The PDK used here is ASAP7 with modified .lib files: the timing, capacitance and power values were changed, while the .lef, .gds and wire RC files are unchanged. All results below are for the modified .lib, and differ from what the original PDK gives.

**config.mk**
```make
export PLATFORM = asap7
export DESIGN_NAME = serial_adder
export DESIGN_NICKNAME = d
export VERILOG_FILES = /design/src/rtl/serial_adder.sv
export SDC_FILE = /design/constraint.sdc
export NUM_CORES = 1
export LEC_CHECK = 0
export BUFFER_PORTS_ARGS = -buffer_cell BUFx2_ASAP7_75t_R
export CAP_MARGIN = 10
export CELL_PAD_IN_SITES_DETAIL_PLACEMENT = 2
export CELL_PAD_IN_SITES_GLOBAL_PLACEMENT = 2
export CORE_MARGIN = 2
export CORE_UTILIZATION = 42
export CORNER = WC
export DETAILED_ROUTE_END_ITERATION = 8
export HOLD_SLACK_MARGIN = 15.0
export PLACE_DENSITY_LB_ADDON = 0.1
export SYNTH_ARGS = -nofsm -noshare
export SYNTH_HDL_FRONTEND = slang
export SYNTH_SLANG_ARGS = --single-unit
export TNS_END_PERCENT = 10
export WC_NLDM_LIB_FILES = /design/modified/asap7sc7p5t_AO_RVT_SS_nldm_211120.lib /design/modified/asap7sc7p5t_INVBUF_RVT_SS_nldm_220122.lib /design/modified/asap7sc7p5t_OA_RVT_SS_nldm_211120.lib /design/modified/asap7sc7p5t_SIMPLE_RVT_SS_nldm_211120.lib /design/modified/asap7sc7p5t_SEQ_RVT_SS_nldm_220123.lib
```
**constraint.sdc**
```tcl
# times in ps, capacitances in fF
create_clock -name clk -period 1510 [get_ports clk]
set_input_delay 0 -clock clk [delete_from_list [all_inputs] [get_ports clk]]
set_output_delay 0 -clock clk [all_outputs]
set_load 2 [all_outputs]
```
**src/rtl/serial_adder.sv**
```systemverilog
// ---------------------------------------------------------------------------
// fulladder
//   One-bit full adder cell used by the bit-serial adder below.
//   Ports:
//     cout - carry out (majority of x, y, cin)
//     s    - sum bit (x ^ y ^ cin)
//     x    - operand bit
//     y    - operand bit
//     cin  - carry in
// ---------------------------------------------------------------------------
module fulladder (
    output logic cout,
    output logic s,
    input  logic x,
    input  logic y,
    input  logic cin
);

    assign s    = x ^ y ^ cin;
    assign cout = (x & y) | (x & cin) | (y & cin);

endmodule

// ---------------------------------------------------------------------------
// serial_adder
//   Bit-serial WIDTH-bit unsigned adder built around a single fulladder.
//   One operand bit pair is added per clock, LSB first, with the carry held
//   in a flop between cycles. The complete result is published with a
//   one-cycle done pulse WIDTH cycles after the accepted start edge.
//   Ports:
//     clk   - rising-edge clock
//     rst_n - asynchronous active-low reset
//     start - request, accepted only while idle
//     a, b  - WIDTH-bit operands, captured on the accepted start edge
//     cin   - carry in, captured on the accepted start edge
//     busy  - high while an addition is being shifted through
//     done  - one-cycle pulse; sum/cout valid from this cycle on
//     sum   - registered result a+b+cin, bits WIDTH-1:0
//     cout  - registered carry out of bit WIDTH-1
// ---------------------------------------------------------------------------
module serial_adder #(
    parameter int WIDTH = 8
) (
    input  logic             clk,
    input  logic             rst_n,
    input  logic             start,
    input  logic [WIDTH-1:0] a,
    input  logic [WIDTH-1:0] b,
    input  logic             cin,
    output logic             busy,
    output logic             done,
    output logic [WIDTH-1:0] sum,
    output logic             cout
);

    localparam int CW = $clog2(WIDTH);
    localparam logic [CW-1:0] LAST = CW'(WIDTH - 1);

    typedef enum logic {
        IDLE,
        SHIFT
    } state_t;

    state_t          state;
    logic [WIDTH-1:0] a_sr;
    logic [WIDTH-1:0] b_sr;
    logic [WIDTH-1:0] res_sr;
    logic             carry;
    logic [CW-1:0]    count;

    logic fa_s;
    logic fa_cout;

    // The cell always sees the current LSBs; its outputs are only used
    // while shifting.
    fulladder u_fa (
        .cout (fa_cout),
        .s    (fa_s),
        .x    (a_sr[0]),
        .y    (b_sr[0]),
        .cin  (carry)
    );

    // Sequencer: load operands on an accepted start, then shift one bit per
    // clock. The final sum bit comes straight from the cell on the last edge
    // so the published sum does not wait an extra cycle for res_sr.
    always_ff @(posedge clk or negedge rst_n) begin
        if (!rst_n) begin
            state  <= IDLE;
            busy   <= 1'b0;
            done   <= 1'b0;
            sum    <= '0;
            cout   <= 1'b0;
            a_sr   <= '0;
            b_sr   <= '0;
            res_sr <= '0;
            carry  <= 1'b0;
            count  <= '0;
        end else begin
            done <= 1'b0;
            case (state)
                IDLE: begin
                    if (start) begin
                        a_sr  <= a;
                        b_sr  <= b;
                        carry <= cin;
                        count <= '0;
                        state <= SHIFT;
                        busy  <= 1'b1;
                    end
                end
                SHIFT: begin
                    res_sr <= {fa_s, res_sr[WIDTH-1:1]};
                    a_sr   <= {1'b0, a_sr[WIDTH-1:1]};
                    b_sr   <= {1'b0, b_sr[WIDTH-1:1]};
                    carry  <= fa_cout;
                    count  <= count + 1'b1;
                    if (count == LAST) begin
                        sum   <= {fa_s, res_sr[WIDTH-1:1]};
                        cout  <= fa_cout;
                        done  <= 1'b1;
                        state <= IDLE;
                        busy  <= 1'b0;
                    end
                end
                default: begin
                    state <= IDLE;
                    busy  <= 1'b0;
                end
            endcase
        end
    end

endmodule

```
**asap7_excerpts/config.mk**
```make
# Excerpt of asap7/config.mk
# A value set with ?= is a default, which the design's own settings replace.
export DONT_USE_CELLS          = *x1p*_ASAP7* *xp*_ASAP7*
export DONT_USE_CELLS          += SDF* ICG*
export IO_PLACER_H             ?= M4
export IO_PLACER_V             ?= M5
export MIN_ROUTING_LAYER       ?= M2
export MIN_CLK_ROUTING_LAYER   ?= M4
export MAX_ROUTING_LAYER       ?= M7
```
**asap7_excerpts/tech.lef**
```lef
# Excerpt of asap7/lef/asap7_tech_1x_201209.lef
LAYER M1
  TYPE ROUTING ;
  DIRECTION VERTICAL ;
  PITCH 0.036 ;
  WIDTH 0.018 ;
END M1
LAYER M2
  TYPE ROUTING ;
  DIRECTION HORIZONTAL ;
  WIDTH 0.018 ;
  PITCH 0.045 0.036 ;
END M2
LAYER M3
  TYPE ROUTING ;
  DIRECTION VERTICAL ;
  PITCH 0.036 ;
  WIDTH 0.018 ;
END M3
LAYER M4
  TYPE ROUTING ;
  DIRECTION HORIZONTAL ;
  PITCH 0.048 ;
  WIDTH 0.024 ;
END M4
LAYER M5
  TYPE ROUTING ;
  DIRECTION VERTICAL ;
  PITCH 0.048 ;
  WIDTH 0.024 ;
END M5
LAYER M6
  TYPE ROUTING ;
  DIRECTION HORIZONTAL ;
  PITCH 0.064 ;
  WIDTH 0.032 ;
END M6
LAYER M7
  TYPE ROUTING ;
  DIRECTION VERTICAL ;
  PITCH 0.064 ;
  WIDTH 0.032 ;
  TYPE ROUTING ;
  DIRECTION VERTICAL ;
END M7
# Excerpt of asap7/lef/asap7sc7p5t_28_R_1x_220121a.lef
SITE asap7sc7p5t
  CLASS CORE ;
  SIZE 0.054 BY 0.270 ;
END asap7sc7p5t
```
**asap7_excerpts/setRC.tcl**
```tcl
# Excerpt of asap7/setRC.tcl
# Resistance in kohm and capacitance in fF, per um of wire. Final timing uses extracted values instead.
set_layer_rc -layer M2 -resistance 4.62311E-02 -capacitance 1.84542E-01
set_layer_rc -layer M3 -resistance 3.63251E-02 -capacitance 1.53955E-01
set_layer_rc -layer M4 -resistance 2.03083E-02 -capacitance 1.89434E-01
set_layer_rc -layer M5 -resistance 1.93005E-02 -capacitance 1.71593E-01
set_layer_rc -layer M6 -resistance 1.18619E-02 -capacitance 1.76146E-01
set_layer_rc -layer M7 -resistance 1.25311E-02 -capacitance 1.47030E-01
set_wire_rc -signal -resistance 3.23151E-02 -capacitance 1.73323E-01
set_wire_rc -clock -resistance 5.13971E-02 -capacitance 1.44549E-01
```
**asap7_excerpts/modified/cells.lib**
```liberty
/* modified .lib (not the original values) */
/* An excerpt, not the whole library; the values are the modified ones that the flow read. Cells:
   for some kinds of gate, the type with the most instances after synthesis. It also covers part of
   the worst setup path after synthesis. Some of that path's arcs have their delay table, with only
   the index points near the path's slews and loads. Of an arc's conditions, only those that set its
   delay on the path are kept. The other tables are samples, cut to their first index points. Units
   and nominal conditions, the same in each file, are given once. Everything else is left out. */
/* /design/modified/asap7sc7p5t_AO_RVT_SS_nldm_211120.lib (modified) */
library (asap7sc7p5t_AO_RVT_SS_nldm_211120) {
  delay_model : table_lookup;
  capacitive_load_unit (1,ff);
  leakage_power_unit : "1pW";
  time_unit : "1ps";
  voltage_unit : "1V";
  input_threshold_pct_fall : 50;
  input_threshold_pct_rise : 50;
  nom_voltage : 0.63;
  output_threshold_pct_fall : 50;
  output_threshold_pct_rise : 50;
  slew_lower_threshold_pct_fall : 10;
  slew_lower_threshold_pct_rise : 10;
  slew_upper_threshold_pct_fall : 90;
  slew_upper_threshold_pct_rise : 90;
  lu_table_template (delay_template_7x7_x1) {
    variable_1 : input_net_transition;
    variable_2 : total_output_net_capacitance;
  }
  power_lut_template (power_template_7x7_x1) {
    variable_1 : input_transition_time;
    variable_2 : total_output_net_capacitance;
  }
  cell (AOI21x1_ASAP7_75t_R) {
    area : 0.11664;
    leakage_power () {
      value : 2279.05;
    }
    pin (Y) {
      direction : output;
      function : "(!A1 * !B) + (!A2 * !B)";
      max_capacitance : 23.04;
      timing () {
        related_pin : "B";
        timing_sense : negative_unate;
        timing_type : combinational;
        when : "(A1 * !A2)";
        cell_rise (delay_template_7x7_x1) {
          index_1 ("10, 20, 40, 80");
          index_2 ("0.36, 0.72");
          values ( \
            "19.2267, 22.585", \
            "23.381, 26.6865", \
            "29.3322, 33.695", \
            "36.6961, 42.6085" \
          );
        }
      }
      internal_power () {
        related_pin : "B";
        when : "(!A1 * !A2)";
        rise_power (power_template_7x7_x1) {
          index_1 ("5, 10");
          index_2 ("0.36, 0.72");
          values ( \
            "0.206672, 0.209202", \
            "0.20311, 0.204452" \
          );
        }
      }
    }
    pin (A1) {
      direction : input;
      capacitance : 1.45152;
    }
    pin (A2) {
      direction : input;
      capacitance : 1.24835;
    }
    pin (B) {
      direction : input;
      capacitance : 1.50355;
    }
  }
}
/* /design/modified/asap7sc7p5t_INVBUF_RVT_SS_nldm_220122.lib (modified) */
library (asap7sc7p5t_INVBUF_RVT_SS_nldm_211120) {
  lu_table_template (delay_template_7x7_x1) {
    variable_1 : input_net_transition;
    variable_2 : total_output_net_capacitance;
  }
  cell (BUFx2_ASAP7_75t_R) {
    area : 0.0729;
    leakage_power () {
      value : 2017.91;
    }
    pin (Y) {
      direction : output;
      function : "A";
      max_capacitance : 92.16;
    }
    pin (A) {
      direction : input;
      capacitance : 0.724295;
    }
  }
  cell (BUFx6f_ASAP7_75t_R) {
    area : 0.1458;
    pin (Y) {
      direction : output;
      function : "A";
      max_capacitance : 184.32;
      timing () {
        related_pin : "A";
        timing_sense : positive_unate;
        timing_type : combinational;
        cell_fall (delay_template_7x7_x1) {
          index_1 ("40, 80");
          index_2 ("2.88, 5.76");
          values ( \
            "64.2398, 70.3732", \
            "82.4773, 89.0717" \
          );
        }
      }
    }
    pin (A) {
      direction : input;
      capacitance : 1.60051;
    }
  }
  cell (INVx1_ASAP7_75t_R) {
    area : 0.04374;
    leakage_power () {
      value : 431.366;
    }
    pin (Y) {
      direction : output;
      function : "!A";
      max_capacitance : 46.08;
      timing () {
        related_pin : "A";
        timing_sense : negative_unate;
        timing_type : combinational;
        cell_rise (delay_template_7x7_x1) {
          index_1 ("5, 10");
          index_2 ("0.72, 1.44");
          values ( \
            "15.5996, 22.9586", \
            "18.3776, 25.7874" \
          );
        }
      }
    }
    pin (A) {
      direction : input;
      capacitance : 0.694519;
    }
  }
}
/* /design/modified/asap7sc7p5t_OA_RVT_SS_nldm_211120.lib (modified) */
library (asap7sc7p5t_OA_RVT_SS_nldm_211120) {
  lu_table_template (delay_template_7x7_x1) {
    variable_1 : input_net_transition;
    variable_2 : total_output_net_capacitance;
  }
  power_lut_template (power_template_7x7_x1) {
    variable_1 : input_transition_time;
    variable_2 : total_output_net_capacitance;
  }
  cell (OA211x2_ASAP7_75t_R) {
    area : 0.11664;
    leakage_power () {
      value : 1705.99;
    }
    pin (Y) {
      direction : output;
      function : "(A1 * B * C) + (A2 * B * C)";
      max_capacitance : 92.16;
      timing () {
        related_pin : "A1";
        timing_sense : positive_unate;
        timing_type : combinational;
        cell_rise (delay_template_7x7_x1) {
          index_1 ("5, 10, 20");
          index_2 ("1.44, 2.88, 5.76");
          values ( \
            "60.5342, 70.9734, 88.4478", \
            "62.7542, 73.1678, 90.6634", \
            "67.4923, 77.9363, 95.4013" \
          );
        }
      }
      internal_power () {
        related_pin : "C";
        when : "(!A1 * A2 * B)";
        rise_power (power_template_7x7_x1) {
          index_1 ("5, 10");
          index_2 ("1.44, 2.88, 5.76");
          values ( \
            "0.222074, 0.227894, 0.236168", \
            "0.22103, 0.226867, 0.235218" \
          );
        }
      }
    }
    pin (A1) {
      direction : input;
      capacitance : 0.466094;
    }
    pin (A2) {
      direction : input;
      capacitance : 0.495845;
    }
    pin (B) {
      direction : input;
      capacitance : 0.37589;
    }
    pin (C) {
      direction : input;
      capacitance : 0.386411;
    }
  }
}
/* /design/modified/asap7sc7p5t_SIMPLE_RVT_SS_nldm_211120.lib (modified) */
library (asap7sc7p5t_SIMPLE_RVT_SS_nldm_211120) {
  lu_table_template (delay_template_7x7_x1) {
    variable_1 : input_net_transition;
    variable_2 : total_output_net_capacitance;
  }
  cell (AND2x2_ASAP7_75t_R) {
    area : 0.08748;
    leakage_power () {
      value : 1761.6;
    }
    pin (Y) {
      direction : output;
      function : "(A * B)";
      max_capacitance : 92.16;
      timing () {
        related_pin : "B";
        timing_sense : positive_unate;
        timing_type : combinational;
        cell_fall (delay_template_7x7_x1) {
          index_1 ("20, 40");
          index_2 ("1.44, 2.88, 5.76");
          values ( \
            "46.1808, 52.6209, 63.5511", \
            "56.0464, 62.3686, 73.1749" \
          );
        }
      }
    }
    pin (A) {
      direction : input;
      capacitance : 0.50567;
    }
    pin (B) {
      direction : input;
      capacitance : 0.554138;
    }
  }
  cell (FAx1_ASAP7_75t_R) {
    area : 0.20412;
    leakage_power () {
      value : 3563.85;
    }
    pin (CON) {
      direction : output;
      function : "(!A * !B) + (!A * !CI) + (!B * !CI)";
      max_capacitance : 46.08;
      timing () {
        related_pin : "A";
        timing_sense : negative_unate;
        timing_type : combinational;
        cell_rise (delay_template_7x7_x1) {
          index_1 ("5, 10, 20");
          index_2 ("0.72, 1.44");
          values ( \
            "31.0558, 40.9908", \
            "32.8699, 42.8353", \
            "36.0742, 46.0751" \
          );
        }
      }
    }
    pin (SN) {
      direction : output;
      function : "(A * B * !CI) + (A * !B * CI) + (!A * B * CI) + (!A * !B * !CI)";
      max_capacitance : 46.08;
    }
    pin (A) {
      direction : input;
      capacitance : 2.28673;
    }
    pin (B) {
      direction : input;
      capacitance : 2.50209;
    }
    pin (CI) {
      direction : input;
      capacitance : 1.8987;
    }
  }
  cell (NAND2x1_ASAP7_75t_R) {
    area : 0.08748;
    leakage_power () {
      value : 1213.68;
    }
    pin (Y) {
      direction : output;
      function : "(!A) + (!B)";
      max_capacitance : 46.08;
      timing () {
        related_pin : "A";
        timing_sense : negative_unate;
        timing_type : combinational;
        cell_rise (delay_template_7x7_x1) {
          index_1 ("5, 10, 20");
          index_2 ("0.72, 1.44");
          values ( \
            "15.851, 20.8772", \
            "17.5921, 22.6614", \
            "21.3383, 26.3768" \
          );
        }
      }
    }
    pin (A) {
      direction : input;
      capacitance : 0.989642;
    }
    pin (B) {
      direction : input;
      capacitance : 0.989155;
    }
  }
  cell (NOR2x1_ASAP7_75t_R) {
    area : 0.08748;
    leakage_power () {
      value : 1393.11;
    }
    pin (Y) {
      direction : output;
      function : "(!A * !B)";
      max_capacitance : 46.08;
      timing () {
        related_pin : "A";
        timing_sense : negative_unate;
        timing_type : combinational;
        cell_rise (delay_template_7x7_x1) {
          index_1 ("5, 10, 20");
          index_2 ("0.72, 1.44");
          values ( \
            "13.6658, 18.2229", \
            "15.2653, 19.8562", \
            "18.0342, 22.6594" \
          );
        }
      }
    }
    pin (A) {
      direction : input;
      capacitance : 0.911999;
    }
    pin (B) {
      direction : input;
      capacitance : 0.926984;
    }
  }
  cell (OR2x4_ASAP7_75t_R) {
    area : 0.11664;
    leakage_power () {
      value : 2124.84;
    }
    pin (Y) {
      direction : output;
      function : "(A) + (B)";
      max_capacitance : 184.32;
    }
    pin (A) {
      direction : input;
      capacitance : 0.46625;
    }
    pin (B) {
      direction : input;
      capacitance : 0.481466;
    }
  }
  cell (OR4x2_ASAP7_75t_R) {
    area : 0.11664;
    pin (Y) {
      direction : output;
      function : "(A) + (B) + (C) + (D)";
      max_capacitance : 92.16;
      timing () {
        related_pin : "C";
        timing_sense : positive_unate;
        timing_type : combinational;
        cell_fall (delay_template_7x7_x1) {
          index_1 ("40, 80, 160");
          index_2 ("1.44, 2.88, 5.76");
          values ( \
            "131.252, 143.914, 163.73", \
            "143.107, 155.773, 175.457", \
            "161.451, 174.699, 195.253" \
          );
        }
      }
    }
    pin (A) {
      direction : input;
      capacitance : 0.546881;
    }
    pin (B) {
      direction : input;
      capacitance : 0.50269;
    }
    pin (C) {
      direction : input;
      capacitance : 0.500342;
    }
    pin (D) {
      direction : input;
      capacitance : 0.518052;
    }
  }
  cell (TIEHIx1_ASAP7_75t_R) {
    area : 0.04374;
    leakage_power () {
      value : 0.710968;
    }
    pin (H) {
      direction : output;
      function : "1";
    }
  }
  cell (XNOR2x2_ASAP7_75t_R) {
    area : 0.16038;
    leakage_power () {
      value : 2591.17;
    }
    pin (Y) {
      direction : output;
      function : "(A * B) + (!A * !B)";
      max_capacitance : 92.16;
      timing () {
        related_pin : "A";
        timing_sense : positive_unate;
        timing_type : combinational;
        when : "B";
        cell_rise (delay_template_7x7_x1) {
          index_1 ("5, 10, 20");
          index_2 ("1.44, 2.88");
          values ( \
            "54.1395, 64.131", \
            "56.3863, 66.3813", \
            "60.8147, 70.7913" \
          );
        }
      }
    }
    pin (A) {
      direction : input;
      capacitance : 1.28111;
    }
    pin (B) {
      direction : input;
      capacitance : 1.21948;
    }
  }
}
/* /design/modified/asap7sc7p5t_SEQ_RVT_SS_nldm_220123.lib (modified) */
library (asap7sc7p5t_SEQ_RVT_SS_nldm_220123) {
  lu_table_template (delay_template_7x7) {
    variable_1 : input_net_transition;
    variable_2 : total_output_net_capacitance;
  }
  power_lut_template (passive_power_template_7x1) {
    variable_1 : input_transition_time;
  }
  cell (DFFASRHQNx1_ASAP7_75t_R) {
    area : 0.37908;
    leakage_power () {
      value : 2482.72;
    }
    pin (QN) {
      direction : output;
      function : "IQN";
      max_capacitance : 46.08;
      timing () {
        related_pin : "CLK";
        timing_sense : non_unate;
        timing_type : rising_edge;
        cell_fall (delay_template_7x7) {
          index_1 ("5, 10");
          index_2 ("1.44, 2.88, 5.76, 11.52");
          values ( \
            "112.123, 129.868, 155.555, 196.388", \
            "114.439, 132.188, 157.858, 198.735" \
          );
        }
      }
    }
    pin (CLK) {
      direction : input;
      capacitance : 0.572856;
      internal_power () {
        when : "(!D * !RESETN * !SETN * !QN)";
        rise_power (passive_power_template_7x1) {
          index_1 ("5, 10, 20");
          values ( \
            "0.335383, 0.3329, 0.328965" \
          );
        }
      }
    }
    pin (D) {
      direction : input;
      capacitance : 0.696711;
    }
    pin (RESETN) {
      direction : input;
      capacitance : 0.929313;
    }
    pin (SETN) {
      direction : input;
      capacitance : 1.35486;
    }
    ff (IQN,IQNN) {
      clear : "!SETN";
      clocked_on : "CLK";
      next_state : "!D";
      preset : "!RESETN";
    }
  }
}
```
# results with the modified .lib
# Word level (Yosys, flattened, before mapping)
# Cells that the tools add are included.
# word_totals
ff_bits	40
output_inout_bits	11
word_cells	40
in_bits	20
# op_classes
addsub	1
n_eq_ne	3
bitwise_logic	8
n_reduce_logical	2
mux	16
# ops
operator	count
one-hot mux 8 bit (2 select lines)	2
two-way mux 8 bit	2
two-way mux 1 bit	7
one-hot mux 1 bit (2 select lines)	3
one-hot mux 3 bit (2 select lines)	1
AND reduction 2 bit	2
adder 3 x 1 -> 3 bit, second input constant	1
bitwise AND 1 bit	3
equality test 3 bit, second input constant	1
two-way mux 3 bit	1
inequality test 2 x 1 -> 1 bit, second input constant	1
inequality test 2 bit, second input constant	1
OR 1 bit	2
XOR 1 bit	2
NOT 1 bit	1

# Depth between registers and ports, before layout
# logic_depth
ltp_word	4
depth_mapped	4

# By module
# Synthesis repeated with hierarchy kept, for this count alone.
# hier_totals
cells_unflattened	174
hier_area_um2	26.886
# by_module_without_submodules
mod	seq_area_each_um2	area_per_inst_um2	n_inst	cells_each
serial_adder	14.784	26.565	1	171
fulladder	0.000	0.321	1	3

# Worst setup path after synthesis
# No wires, ideal clock.
# synth_path
path_type	reg-to-reg
startpoint	register count[0]
endpoint	register sum[7]
required_ps	1456.5
path_stages_with_launch	5
path_buffers	1
path_slack_ps	985.1
setup_ps	53.5
synth_period_minus_slack_ps	524.9
arrival_ps	471.4
path_cell_list	DFFASRHQNx1 > OR4x2 > BUFx6f > AND2x2 > AOI21x1
# synth_via
elab_chain_len	2
# synth_rtl
element	line_no	rtl
start, declared	69	logic [CW-1:0] count;
start signal, assigned	117	count <= count + 1'b1;
equality test 3 bit	118	if (count == LAST) begin
AND reduction 2 bit (no source line)	--	
end signal, assigned	119	sum <= {fa_s, res_sr[WIDTH-1:1]};
end, declared	52	output logic [WIDTH-1:0] sum,
# Every way passes these cells.
# A chain may end at the register's enable or synchronous reset.

# Final worst setup path
# layout_path
startpoint	register state
endpoint	register count[1]
# layout_via
elab_chain_len	2
word_cells_on_any_way	3
classes_between	eq/ne: 1; mux: 1; bitwise: 1
# layout_rtl
element	line_no	rtl
start, declared	64	state_t state;
start signal, assigned	89	state <= IDLE;
start signal, assigned	108	state <= SHIFT;
start signal, assigned	122	state <= IDLE;
NOT 1 bit	--	
one-hot mux 3 bit (2 select lines) or inequality test 2 bit (tied branches)	--	
# Several ways; a longest one is shown, not always the timed one.

# The excerpt's cells in the synthesized netlist
# synth_cell_usage
lib_cell	count	total_area_um2
DFFASRHQNx1	39	14.784
AOI21x1	27	3.149
NAND2x1	19	1.662
INVx1	19	0.831
OA211x2	16	1.866
AND2x2	14	1.225
BUFx2	9	0.656
XNOR2x2	2	0.321
NOR2x1	2	0.175
FAx1	1	0.204
BUFx6f	1	0.146
OR2x4	1	0.117
OR4x2	1	0.117
TIEHIx1	1	0.044
types not in the excerpt (9)	15	1.531
total	167	26.827

# Slew, load and delay along the worst setup path after synthesis
# No wires, ideal clock.
# synth_launch
path_type	reg-to-reg
launch_clock_arrival_ps	0.0
# synth_arcs
lib_cell	pins	edge_in_out	input_transition_ps	fanout	load_cap_fF	arc_delay_ps	t_out_ps
DFFASRHQNx1	CLK->QN	rise->fall	0.0	5	4.13	138.7	138.7
OR4x2	C->Y	fall->fall	89.8	3	4.05	166.1	304.8
BUFx6f	A->Y	fall->fall	73.7	10	5.47	85.5	390.3
AND2x2	B->Y	fall->fall	34.5	1	1.50	53.6	443.9
AOI21x1	B->Y	fall->rise	22.9	1	0.70	27.5	471.4
# synth_path_end
arrival_ps	471.4
required_ps	1456.5
path_slack_ps	985.1

# results with the modified .lib
==> impl_metrics.yaml <==
global_route:
  grt_max_degree: 26
  grt_pass1_vias: 2236
  grt_overflow: 0
  grt_usage: 0.0767
  grt_pass1_wl_microns: 1360
timing:
  finalCriticalPeriod_ps: 854
  finalHoldViolations: 0
  drv_slew: 0
  setup_viol: 0
  fin_skew_ps: 24.1
  setup_ws_ps: 656
  fin_crit_sh: 0.566
  worst_pin_slew_ps: 255
  fin_setup_tns_ps: 0
  rsz0062_at_grt: "false"
  fmax_ghz: 1.17
  timing.slew.headroom: 0.204
synthesis:
  async_flop_share: 1.00
  synthFlopType: "DFFASRHQNx1"
  synthAdderAreaFrac: 0.00761
  netlist_area_sq_um: 26.8
  syn_inst: 167
  synthXorXnorAreaFrac: 0.0120
  synth-simple-area-share: 0.136
  synth_compound_area_frac: 0.225
  synth-seq-cells: 39
  synth_comb_area_leader: "compound AO/OA/AOI/OAI gates"
  yosys_warnings: 1
  ys_types: 23
  ys_seq_area_frac: 0.551
  synth_area_per_cell_sq_um: 0.161
floorplanning:
  core_area_sq_um: 62.2
  start_util: 0.432
  dieArea_sq_um: 144
  row_count: 29
  die_h_microns: 12.0
  die_x_microns: 12.0
  io_pins: 31
setup_path:
  end_kind: "flop"
  reg2reg_depth: 4
  cp.arrival_ps: 987
  required_ps: 1642
  timing.rr.start: "state"
  cp-start-kind: "flop"
  crit_fanout: 25
  r2r_slack_ps: 656
  critPathKind: "flop to flop"
  r2r-end: "count[1]"
clock_network:
  insertion_delay_ps: 181
  tritoncts: "built"
  clk_path_buf_depth: 2
  htreeDepth: 2
  clock_sinks: 39
  numCtsBuffers: 5
  cts-root-buf: "BUFx2"
  clk_pin_slew_ps: 136
detailed_routing:
  wl_m4_microns: 80
  route.vias.total: 2252
  wl_microns: 914
  wl_m3_microns: 522
  dr.pass1.iters: 3
  drtAntennaViolNets: 0
  wl_per_cell_microns: 2.56
  top_layer: "M5"
  wl_m2_microns: 278
  drt_iter0_markers: 78
  drc: 0
  viasPerCell: 6.31
place:
  place_hpwl_microns: 421
  place_congestion: 0.524
  pre_cts_ws_ps: 717
  io_buffers: 30
cells_and_area:
  diodes: 0
  nNetsFinal: 319
  fill_cells: 441
  syn_to_final_growth_pct: 39.8
  layout-drive-gt1-share: 0.492
worst_hold_path:
  hold-path-cell-count: 6
  min_to: "a_sr[6]"
  hold_path_class: "input port to flop"
  hold_path.startpoint: "a[6]"
power:
  p_per_area_nw_per_um2: 4250
  p_leak_nw: 319
  vdd_drop_max_uv: 916
run_status:
  status: "completed"
flow_run:
  max_cap_violations: 0
## metal layers
| metal | vias up | track usage |
|---|---|---|
| M4 | 29 | 0.0202 |
| M5 | 0 | 0.0241 |
| M3 | 201 | 0.186 |
| M7 | - | 0 |
| M1 | 763 | - |
| M2 | 1259 | 0.136 |
| M6 | 0 | 0 |
## synth_stat cells (2+ instances only)
master	instances	area (sq um)
INVx1	19	0.831
AOI21x1	27	3.15
BUFx2	9	0.656
AO21x1	3	0.262
DFFASRHQNx1	39	14.8
OA21x2	4	0.408
NOR2x1	2	0.175
AND2x2	14	1.22
NAND2x1	19	1.66
OA211x2	16	1.87
AND3x1	2	0.175
XNOR2x2	2	0.321
## placed cells by master, fill, tap and decap left out, types with 2 or more instances in the layout
cell type,netlist,routed
XNOR2x2,2,2
DFFASRHQNx1,39,39
NAND2x1,19,19
TIEHIx1,1,39
OA21x2,4,4
AO21x1,3,3
OA211x2,16,16
AND3x1,2,2
AND2x2,14,14
BUFx2,9,99
NOR2x1,2,2
AOI21x1,27,27
INVx1,19,18
BUFx10,0,3
## state kept, by name, indices dropped and copies added (netlist names)
| signal | flops |
|---|---|
| busy | 1 |
| carry | 1 |
| cout | 1 |
| sum | 8 |
| b_sr | 8 |
| a_sr | 8 |
| res_sr | 7 |
| done | 1 |
| count | 3 |
| state | 1 |
## how the worst max path moves through the flow
stage / startpoint / endpoint / slack [ps] / depth (start not counted)
after floorplan: count[0] / sum[7] / 985 / 4
after global placement: state / count[1] / 732 / 4
after detailed placement: state / count[1] / 717 / 4
after CTS: state / count[1] / 682 / 4
after global routing: state / count[1] / 643 / 4
final: state / count[1] / 656 / 4
## worst max-delay path, stage by stage, from the launching register on
cell and delay (ps):
DFFASRHQNx1 224, BUFx2 207, INVx4 180, OR3x1 149
OAI21x1 33
## logic make-up after synthesis
group | after synthesis
flops | 39
other cells | 1
buf+inv | 31
simple gates | 41
xor+xnor | 2
fa+ha+maj | 1
compound gates | 52
## where the power goes
group | internal (mW) | switching, mW | leakage (nW) | total, mW
logic | 0.0304 | 0.0323 | 241 | 0.0629
registers | 0.0650 | 0.0122 | 59.3 | 0.0772
clock network | 0.00882 | 0.0103 | 18.7 | 0.0191
## what timing repair did
item                                   in CTS  in global routing
endpoints found under the hold margin      41                  0
hold buffers                               64                  0
setup buffers                               0                  0
## layout make-up
class                   instances  area, sq um  area share
flip-flops and latches         39         14.8       0.394
multi-input cells              96         10.2       0.272
repair buffers                 97         7.19       0.192
tie cells                      39         1.71      0.0455
well taps                      58         1.69      0.0451
clock buffers                   8        0.977      0.0260
inverters                      20        0.948      0.0253
## per-stage QoR
stage / total power, mW / util / instance area, sq um / cells / hold WS, ps
after global routing: 0.163 / 0.603 / 37.5 / 357 / 20.6
after detailed placement: 0.131 / 0.511 / 31.8 / 285 / 66.8
after floorplan: 0.121 / - / 28.5 / 205 / -35.3
after global placement: 0.129 / 0.511 / 31.8 / 285 / 66.5
after CTS: 0.154 / 0.603 / 37.5 / 357 / 15.7
final: 0.159 / 0.603 / 37.5 / 357 / 26.5
Note: power is estimated with default switching activity, not from simulation.
